File: src/rtl/ssd_scan_driver.sv
// ssd_scan_driver: six-digit time-multiplexed seven-segment driver with per-frame
// input snapshot, anode-off guard interval and blinking encrypted digits.
module ssd_scan_driver #(
  parameter int REFRESH_DIV  = 50000,
  parameter int GUARD        = 4,
  parameter int BLINK_FRAMES = 32
) (
  input  logic       clk,
  input  logic       rst_n,
  input  logic       enable,
  input  logic [3:0] num_in1,
  input  logic [3:0] num_in2,
  input  logic [3:0] num_in3,
  input  logic [3:0] num_in4,
  input  logic [3:0] num_in5,
  input  logic [3:0] num_in6,
  input  logic       enc_in1,
  input  logic       enc_in2,
  input  logic       enc_in3,
  input  logic       enc_in4,
  input  logic       enc_in5,
  input  logic       enc_in6,
  output logic [5:0] an,
  output logic [6:0] seg,
  output logic       dp,
  output logic       frame_start
);
  localparam int CW = $clog2(REFRESH_DIV);
  localparam int FW = BLINK_FRAMES > 1 ? $clog2(BLINK_FRAMES) : 1;
  localparam logic [15:0][6:0] HEX = {7'h0E, 7'h06, 7'h21, 7'h46, 7'h03, 7'h08, 7'h10, 7'h00,
                                      7'h78, 7'h02, 7'h12, 7'h19, 7'h30, 7'h24, 7'h79, 7'h40};
  logic [CW-1:0] r_cnt;
  logic [2:0]    r_idx;
  logic [FW-1:0] r_frame;
  logic          r_blink;
  logic [3:0]    r_sv [6];
  logic          r_se [6];
  logic [5:0]    r_an;
  logic [6:0]    r_seg;
  logic          r_dp;
  logic [3:0]    w_num [6];
  logic          w_enc [6];
  logic          w_tick, w_snap, w_e, w_dp;
  logic [3:0]    w_v;
  logic [6:0]    w_hex, w_seg;
  logic [5:0]    w_an;
  assign w_num = '{num_in1, num_in2, num_in3, num_in4, num_in5, num_in6};
  assign w_enc = '{enc_in1, enc_in2, enc_in3, enc_in4, enc_in5, enc_in6};
  assign w_tick = r_cnt == CW'(REFRESH_DIV - 1);
  assign w_snap = w_tick && r_idx == 3'd5;
  assign w_v    = r_sv[r_idx];
  assign w_e    = r_se[r_idx];
  assign w_hex  = HEX[w_v];
  // encrypted F is a blank slot; other encrypted digits alternate glyph+dp and dash
  assign w_seg  = !w_e ? w_hex : w_v == 4'hF ? 7'h7F : r_blink ? 7'h3F : w_hex;
  assign w_dp   = !(w_e && w_v != 4'hF && !r_blink);
  assign w_an   = (enable && r_cnt >= CW'(GUARD)) ? ~(6'd1 << r_idx) : 6'h3F;
  assign an          = r_an;
  assign seg         = r_seg;
  assign dp          = r_dp;
  assign frame_start = w_snap;
  always_ff @(posedge clk or negedge rst_n) begin
    if (!rst_n) begin
      r_cnt   <= '0;
      r_idx   <= '0;
      r_frame <= '0;
      r_blink <= 1'b0;
      r_an    <= 6'h3F;
      r_seg   <= 7'h7F;
      r_dp    <= 1'b1;
      for (int k = 0; k < 6; k++) begin
        r_sv[k] <= 4'hF;
        r_se[k] <= 1'b1;
      end
    end else begin
      r_cnt <= w_tick ? '0 : r_cnt + 1'b1;
      if (w_tick) r_idx <= r_idx == 3'd5 ? 3'd0 : r_idx + 3'd1;
      if (w_snap) begin
        for (int k = 0; k < 6; k++) begin
          r_sv[k] <= w_num[k];
          r_se[k] <= w_enc[k];
        end
        if (r_frame == FW'(BLINK_FRAMES - 1)) begin
          r_frame <= '0;
          r_blink <= ~r_blink;
        end else begin
          r_frame <= r_frame + 1'b1;
        end
      end
      r_an  <= w_an;
      r_seg <= w_seg;
      r_dp  <= w_dp;
    end
  end
endmodule

File: config.mk
export PLATFORM = ihp-sg13g2
export DESIGN_NAME = ssd_scan_driver
export DESIGN_NICKNAME = d
export VERILOG_FILES = /design/src/rtl/ssd_scan_driver.sv
export SDC_FILE = /design/constraint.sdc
export NUM_CORES = 1
export LEC_CHECK = 0
export BUFFER_PORTS_ARGS = -buffer_cell sg13g2_buf_4
export CAP_MARGIN = 15
export CORE_MARGIN = 22
export CORE_UTILIZATION = 54
export CTS_CLUSTER_DIAMETER = 100
export DETAILED_ROUTE_END_ITERATION = 10
export PLACE_DENSITY = 0.85
export SYNTH_ARGS = -nofsm -noshare
export SYNTH_HDL_FRONTEND = slang
export SYNTH_SLANG_ARGS = --single-unit
File: constraint.sdc
create_clock -name clk -period 1.95 [get_ports clk]
set_input_delay 0.2925 -clock clk [delete_from_list [all_inputs] [get_ports clk]]
set_output_delay 0.2925 -clock clk [all_outputs]
set_load 0.01 [all_outputs]
Word-level counts from Yosys, hierarchy flattened
Memories as Yosys holds them, arrays and structs flattened.
Cells that the tools add are included.
Storage, ports and cells
  memories: 1
  output and inout port bits: 15
  bits in read-only memories: 112
  register bits after elaboration: 69
  latch bits: 0
  memory bits (writable): 0
Cells by class
  multipliers: 0
  $lt $le $gt $ge: 3
  equality and inequality tests: 5
  add/subtract/negate cells: 3
  bitwise gates (word level): 3
  shifts and indexed selects: 1
  reductions and logical operators: 7
  mux-type cells: 14
  divide/modulo/power cells: 0
Memory list
  (no name shown): words 16, width 7, rd ports 1, clocked after Yosys merged registers in 0, wr ports 0, RTL line 53  | assign w_hex = HEX[w_v];
Operators by type and width (count)
  7-bit two-way mux: 4
  16-bit by 1-bit adder with 16-bit output, second input constant: 1
  16-bit == test, second input constant: 1
  16-bit by 3-bit >= comparator with 1-bit output, second input constant: 1
  16-bit two-way mux: 1
  4-bit binary-select mux with 3-bit select: 1
  4-bit two-way mux: 2
  6-bit two-way mux: 1
  6-bit NOT: 1
  1-bit by 3-bit << shifter with 6-bit output, first input constant: 1
  5-bit by 1-bit adder with 5-bit output, second input constant: 1
  5-bit == test, second input constant: 1
  4-bit by 5-bit < comparator with 1-bit output, second input constant: 1
  5-bit two-way mux: 1
  4-bit == test, second input constant: 1
  4-bit >= comparator, second input constant: 1
  1-bit logical AND: 4
  4-bit != test, second input constant: 1
  3-bit NOT with 4-bit output: 1
  3-bit by 1-bit adder with 3-bit output, second input constant: 1
  1-bit binary-select mux with 3-bit select: 1
  3-bit == test, second input constant: 1
  3-bit two-way mux: 1
  1-bit zero test: 2
  3 further kinds: 4

Logic depth before layout (Yosys ltp)
Gate-level depths: netlist (run 1).
  depth after elaboration: 9
  depth in mapped cells: 10
  gate-level depth less buffers: 7

Worst setup path before layout (run 1)
Ideal clock, no wire load.
  kind: reg-to-reg
  start: register r_cnt[2]
  end: register r_cnt[14]
  cell stages (with the launch flop): 8
  arrival: 1.327 ns
  setup time: 0.123 ns
  clock period less this slack: 1.450 ns
  setup slack: 0.500 ns
  data required time: 1.827 ns
  cell sequence: dfrbpq_1 > nand4_1 > nor3_1 > and3_2 > and4_1 > nand3_1 > xor2_1 > nor2_1
Between the ends
  cells in the longest elaborated chain, start to end: 2
  elaborated cells between the ends (all ways): 3
RTL lines
  start, declared: RTL line 32  | logic [CW-1:0] r_cnt;
  start signal, assigned: RTL line 76  | r_cnt <= w_tick ? '0 : r_cnt + 1'b1;
  16-bit by 1-bit adder with 16-bit output or 16-bit == test (tied branches): RTL line 76, 49
  16-bit two-way mux *: RTL line 76
Every way passes the cells marked *; elsewhere a longest branch is shown, timed or not.
A chain may end at the register's enable or synchronous reset.

Worst setup path after layout (run 1)
Same ends and word-level chain as after synthesis.

==> impl_metrics.py, run 1 <==
metrics = {
    "status": {
        "status": "finished with violations",
        "violations": "fanout limit",
    },
    "timing": {
        "slew_viol_final": 0,
        "min_period_ns": 1.719,
        "tightest_slew_ns": 0.4045,
        "post-route-period-util": 0.8818,
        "setup_viol": 0,
        "hold_viol": 0,
        "drv_fanout": 1,
        "fmax_ghz": 0.5816,
        "slew_headroom": 0.8387,
        "setup-tns-final_ns": 0,
        "holdWs_ns": 0.1011,
        "rsz0062_at_grt": "false",
        "fin_skew_ns": 0.005606,
    },
    "route": {
        "drc": 0,
        "vias_per_cell": 5.974,
        "detailedRoute.firstPassIterationCount": 4,
        "antenna_left": 0,
        "routed_wl_mm": 9.820,
        "wl_per_cell_um": 22.89,
        "drt_first_iter_violations": 114,
        "dr_total_vias": 2563,
    },
    "synth": {
        "synth_top_area_cell": "dfrbpq_1",
        "syn_area_per_cell_sq_um": 17.19,
        "yosysSeqAreaShare": 0.5888,
        "synthCells": 334,
        "syn_nets": 367,
        "synth_area_leaders": "dfrbpq_1 (59%), nor2_1 (6.6%), a21oi_1 (6.2%), xnor2_1 (4.3%), o21ai_1 (3.6%)",
        "ys.warnings.count": 1,
        "synthTopCellsByCount": "dfrbpq_1 (69), nor2_1 (52), a21oi_1 (39)",
        "synth.top_cell.area_share": 0.5888,
        "synth_area_sq_mm": 0.005741,
        "synth-seq-cells": 69,
        "synth_flop_cell": "dfrbpq_1",
        "synth_cell_types": 25,
        "synth_most_common_cell": "dfrbpq_1",
    },
    "critical_path": {
        "critPathBufInv": 0,
        "r2r_slack_ns": 0.23,
        "path_max_fanout": 5,
        "criticalPathCategory": "reg -> reg",
        "cp_slowest_stage_delay_ns": 0.31,
        "cp-start-kind": "register",
        "r2r-start": "r_cnt[2]",
        "cp_slowest_cell": "nand4_1",
        "cp_cell_sequence": "nand4_1 > nor3_1 > and3_2 > and4_1 > nand3_1 > xor2_1 > nor2_1",
        "worstRegToRegCells": 7,
        "cp-end-kind": "register",
        "crit_family": "simple AND/OR/NAND/NOR gates",
        "arrival_ns": 1.93,
        "cp.required_ns": 2.16,
        "rr_endpoint": "r_cnt[14]",
    },
    "floorplan": {
        "rows": 27,
        "ios": 48,
        "fp.coreArea_sq_mm": 0.01048,
        "die_w_um": 147.1,
        "initial_core_util": 0.5476,
        "die-area_sq_mm": 0.02164,
        "taps": 0,
        "die_y_um": 147.1,
    },
    "power_and_ir_drop": {
        "cell_internal_pwr_uw": 2467,
        "p_seq_frac": 0.623,
        "sw_frac_of_total": 0.1455,
        "leakage_uw": 0.2609,
        "p_clk_frac": 0.356,
        "power_density_mw_per_mm2": 410.7,
        "switchingPower_uw": 420.1,
        "max-vdd-ir-drop_mv": 3.137,
        "combPwrFrac": 0.021,
    },
    "final_layout": {
        "layout.nets": 453,
        "nFillCells": 517,
        "drive_above_1_share": 0.1608,
        "diodes": 0,
        "syn_to_final_growth_pct": 22.44,
        "regArea_sq_mm": 0.003380,
        "multiInputGateArea_sq_mm": 0.002119,
    },
    "placed_design": {
        "io_buffers": 47,
        "place_congestion": 0.5184,
        "place_hpwl_mm": 7.637,
    },
    "clock_network": {
        "cts_setup_buffers": 0,
        "clk_path_buf_depth": 2,
        "cts_tree": "done",
        "path_clk_slew_ns": 0.03,
        "htreeDepth": 4,
        "cts_buffers": 17,
        "cts_sinks": 69,
        "clk_latency_ns": 0.33,
        "cts_root_buf": "buf_4",
    },
    "global_routing": {
        "grt_util_metal2": 0.1790,
        "grt_max_degree": 17,
        "grt.busiest_layer": "Metal2",
        "grt_pass1_wl_mm": 16.03,
        "grtUsagemetal4": 0,
        "grt.overflow.total": 0,
        "grt_antenna_before_repair": 0,
        "metal3_usage": 0.09833,
        "grt_use_total": 0.06685,
        "grt_pass1_vias": 2586,
    },
    "flow_run": {
        "cap_violations": 0,
    },
    "min_path": {
        "min_path_cells": 2,
        "min_to": "r_sv[17]",
        "worstHoldStart": "num_in2[1]",
        "hold_class": "in -> reg",
    },
}
what timing repair did:
action | 4_1_cts | 5_1_grt
hold buffers | 0 | 0
resized for setup | 0 | 1
endpoints found under the setup margin | 0 | 1
worst register-to-register path: stages (launching register included):
cell and delay, ns:
dfrbpq_1 0.22, nand4_1 0.31, nor3_1 0.28, and3_2 0.24, and4_1 0.23, nand3_1 0.12, xor2_1 0.12, nor2_1 0.06
cell usage in the layout, fill, tap and decap left out:
cell       n
nor4_1     2
nand3b_1   1
nor4_2     1
inv_1     35
a221oi_1   4
nor2_1    52
buf_1     34
buf_2      2
buf_8     16
xor2_1     6
buf_4     48
a21oi_1   39
and3_2     1
o21ai_1   23
and4_1     2
a22oi_1    5
nand4_1    3
nor3_1    12
xnor2_1   17
nand3_1   10
and2_1     1
nand2_1   23
nor3_2     1
nor2b_1    4
a21o_1     3
nand2b_1   7
or2_1      8
dfrbpq_1  69
sequential cells by signal, summed over array words and instances, names as in the netlist:
name and count:
r_sv 24, r_cnt 16, r_frame 5, an 6, seg 7, dp 1
r_idx 3, r_blink 1, r_se 6
worst max path at each step:
stage | depth (start not counted) | slack, ns | start | end
after floorplan | 7 | 0.50 | r_cnt[2] | r_cnt[14]
after global placement | 7 | 0.42 | r_cnt[2] | r_cnt[14]
after detailed placement | 7 | 0.29 | r_cnt[2] | r_cnt[14]
after CTS | 4 | 0.09 | r_idx[0] | frame_start
after global routing | 7 | 0.11 | r_cnt[0] | r_cnt[14]
final | 7 | 0.23 | r_cnt[2] | r_cnt[14]
power groups by stage:
stage	logic [uW]	clock network (uW)	registers [uW]
after global routing	65.8	1100	1800
final	60.9	1030	1800
after global placement	60.2	0	1810
after floorplan	1.79	0	1820
after detailed placement	61.4	0	1810
after CTS	61.5	1050	1800
logic make-up after synthesis:
group | after synthesis | share of synthesized area
AO/OA/AOI/OAI | 74 | 0.1242
XOR/XNOR | 23 | 0.05816
buffers and inverters | 40 | 0.04393
flip-flops | 69 | 0.5888
AND/OR/NAND/NOR | 128 | 0.1849
routing by layer:
layer	up-vias	share of wire	routed length, um
Metal1	1354	-	-
Metal2	1152	0.57	5555
Metal3	52	0.42	4080
Metal4	5	0.017	165
Metal5	-	0.0019	19
stage by stage:
step	cells	total power (uW)	instance area [sq um]	utilization	setup slack (ns)
2_1_floorplan	334	1818	5741	-	0.5003
3_3_place_gp	401	1875	6566	0.6263	0.4161
3_5_place_dp	401	1876	6566	0.6263	0.2870
4_1_cts	429	2905	7018	0.6694	0.09442
5_1_grt	429	2960	7029	0.6705	0.1149
6_report	429	2887	7029	0.6705	0.2306
area by class of cell:
type	count	area share
flip-flops and latches	69	0.4809
multi-input cells	225	0.3015
repair buffers	83	0.1347
clock buffers	17	0.05576
inverters	24	0.01859
clock inverters	11	0.008518
Power figures use the tool's default switching activity.
==> inputs of run 2 (changes only) <==
- BUFFER_PORTS_ARGS: -buffer_cell sg13g2_buf_4 -> -buffer_cell sg13g2_buf_2
- TNS_END_PERCENT: not set -> 50
==> run 2 against run 1 <==
The run still ends with fanout limit unresolved. Design area decreased by 3.4%. Sequential share of layout area increased by 1.7 points. Maximum frequency decreased by 3.7%. Non-clock buffer count increased by 4. Flip-flop and latch count did not move. Setup slack got worse by 0.066 ns. Largest power group unchanged. Highest routed layer is now Metal4.
==> impl_metrics.py, run 2 (synthesis results as in run 1) <==
metrics = {
    "status": {
        "status": "finished with violations",
        "violations": "fanout limit",
    },
    "route": {
        "top_layer_used": "Metal4",
        "wl_metal2_mm": 5.555,
        "detailedRoute.firstPassIterationCount": 5,
        "routed_wl_mm": 9.836,
        "wl_per_cell_um": 22.72,
        "drc": 0,
        "route.metal4.wl_um": 304,
        "dr_wl_metal3_mm": 3.976,
        "drt_first_iter_violations": 131,
        "vias_per_cell": 5.908,
        "antenna_left": 0,
        "dr_total_vias": 2558,
    },
    "final_layout": {
        "final_common_cell": "dfrbpq_1",
        "layout.nets": 457,
        "largest-register": "r_sv",
        "syn_to_final_growth_pct": 18.24,
        "drive_above_1_share": 0.1524,
        "largest_reg_flops": 24,
        "nFillCells": 537,
        "layout_common_cells": "dfrbpq_1 (69), nor2_1 (52), buf_2 (47)",
        "diodes": 0,
        "post-route-util": 0.6475,
    },
    "floorplan": {
        "taps": 0,
        "die_y_um": 147.1,
        "die_w_um": 147.1,
        "die-area_sq_mm": 0.02164,
        "initial_core_util": 0.5476,
        "fp.coreArea_sq_mm": 0.01048,
        "rows": 27,
        "ios": 48,
    },
    "timing": {
        "fin_skew_ns": 0.003603,
        "fmax_ghz": 0.5601,
        "rsz0062_at_grt": "false",
        "min_period_ns": 1.785,
        "slew_viol_final": 0,
        "setup_viol": 0,
        "drv_fanout": 1,
        "tightest_slew_ns": 0.3638,
        "post-route-period-util": 0.9155,
        "slew_headroom": 0.8549,
        "setup-tns-final_ns": 0,
        "hold_viol": 0,
        "fin_ws_ns": 0.1647,
    },
    "critical_path": {
        "cp.required_ns": 1.66,
        "cp_slowest_cell": "nor4_1",
        "cp_cell_sequence": "buf_1 > nand2b_1 > or2_1 > nor4_1 > buf_2",
        "path_max_fanout": 7,
        "criticalPathCategory": "reg -> out",
        "cp-end-kind": "primary output",
        "arrival_ns": 1.49,
        "cp_slowest_stage_delay_ns": 0.35,
        "cp-start-kind": "register",
        "crit_family": "simple AND/OR/NAND/NOR gates",
        "critPathBufInv": 2,
    },
    "clock_network": {
        "cts_root_buf": "buf_4",
        "postCtsResizedCells": 0,
        "cts_buffers": 17,
        "cts_tree": "done",
        "htreeDepth": 4,
        "cts_sinks": 69,
        "cts_setup_buffers": 0,
        "clk_path_buf_depth": 2,
        "postCtsHoldBufs": 0,
        "path_clk_slew_ns": 0.03,
        "clk_latency_ns": 0.33,
    },
    "placed_design": {
        "dp_slack_ns": 0.3377,
        "place_congestion": 0.5143,
        "io_buffers": 47,
        "place_hpwl_mm": 7.766,
    },
    "power_and_ir_drop": {
        "combPwrFrac": 0.017,
        "max-vdd-ir-drop_mv": 4.812,
        "sw_frac_of_total": 0.1424,
        "p_clk_frac": 0.355,
        "cell_internal_pwr_uw": 2454,
        "p_seq_frac": 0.628,
        "leakage_uw": 0.2676,
        "switchingPower_uw": 407.5,
        "power_density_mw_per_mm2": 421.6,
    },
    "global_routing": {
        "grt_antenna_before_repair": 0,
        "grt_use_total": 0.06694,
        "grt_pass1_wl_mm": 16.05,
        "grt_max_degree": 17,
        "grt.overflow.total": 0,
        "grt_pass1_vias": 2623,
    },
    "flow_run": {
        "cap_violations": 0,
    },
    "min_path": {
        "hold_class": "in -> reg",
    },
}
run 2: stage by stage:
stage,instance area [sq um],power (uW),hold WS (ns),std cells
after floorplan,5741,1818,0.2589,334
after global placement,6336,1862,0.2685,405
after detailed placement,6336,1863,0.2748,405
after CTS,6788,2882,0.07451,433
after global routing,6788,2945,0.05667,433
final,6788,2862,0.08902,433
run 2: metal layers:
layer	vias up	global-route usage
Metal1	1356	-
Metal2	1134	0.1786
Metal3	68	0.09735
Metal4	0	0.002159
Metal5	-	0
run 2: worst reg2reg max path, stage delays in order (launching register included):
cell,delay [ns]
dfrbpq_1,0.22
nand4_1,0.29
nor3_1,0.26
and3_2,0.24
and4_1,0.22
nand3_1,0.12
xor2_1,0.11
nor2_1,0.06
run 2: worst paths after layout:
kind,from,to,slack [ns],cells after the start
max in group asynchronous,rst_n,r_sv[22],1.26,3
max,r_idx[1],frame_start,0.16,5
min in group asynchronous,rst_n,r_cnt[11],0.17,1
max reg2reg,r_cnt[2],r_cnt[14],0.32,7
min reg2reg,r_frame[2],r_frame[2],0.29,1
min,num_in2[1],r_sv[17],0.09,2
run 2: cell type report:
type                            count  area, sq um  share of cell area
Sequential cell                    69         3380              0.4980
Multi-Input combinational cell    225         2108              0.3106
Inverter                           24        130.6             0.01925
Timing Repair Buffer               87        716.7              0.1056
Clock buffer                       17        391.9             0.05774
Clock inverter                     11        59.88            0.008821
run 2: power by group through the flow:
stage / clock network, uW / logic, uW / registers [uW]
after floorplan: 0 / 1.79 / 1820
after global placement: 0 / 47.6 / 1810
after detailed placement: 0 / 48.4 / 1810
after CTS: 1040 / 48.5 / 1800
after global routing: 1100 / 53.1 / 1800
final: 1020 / 48.2 / 1800
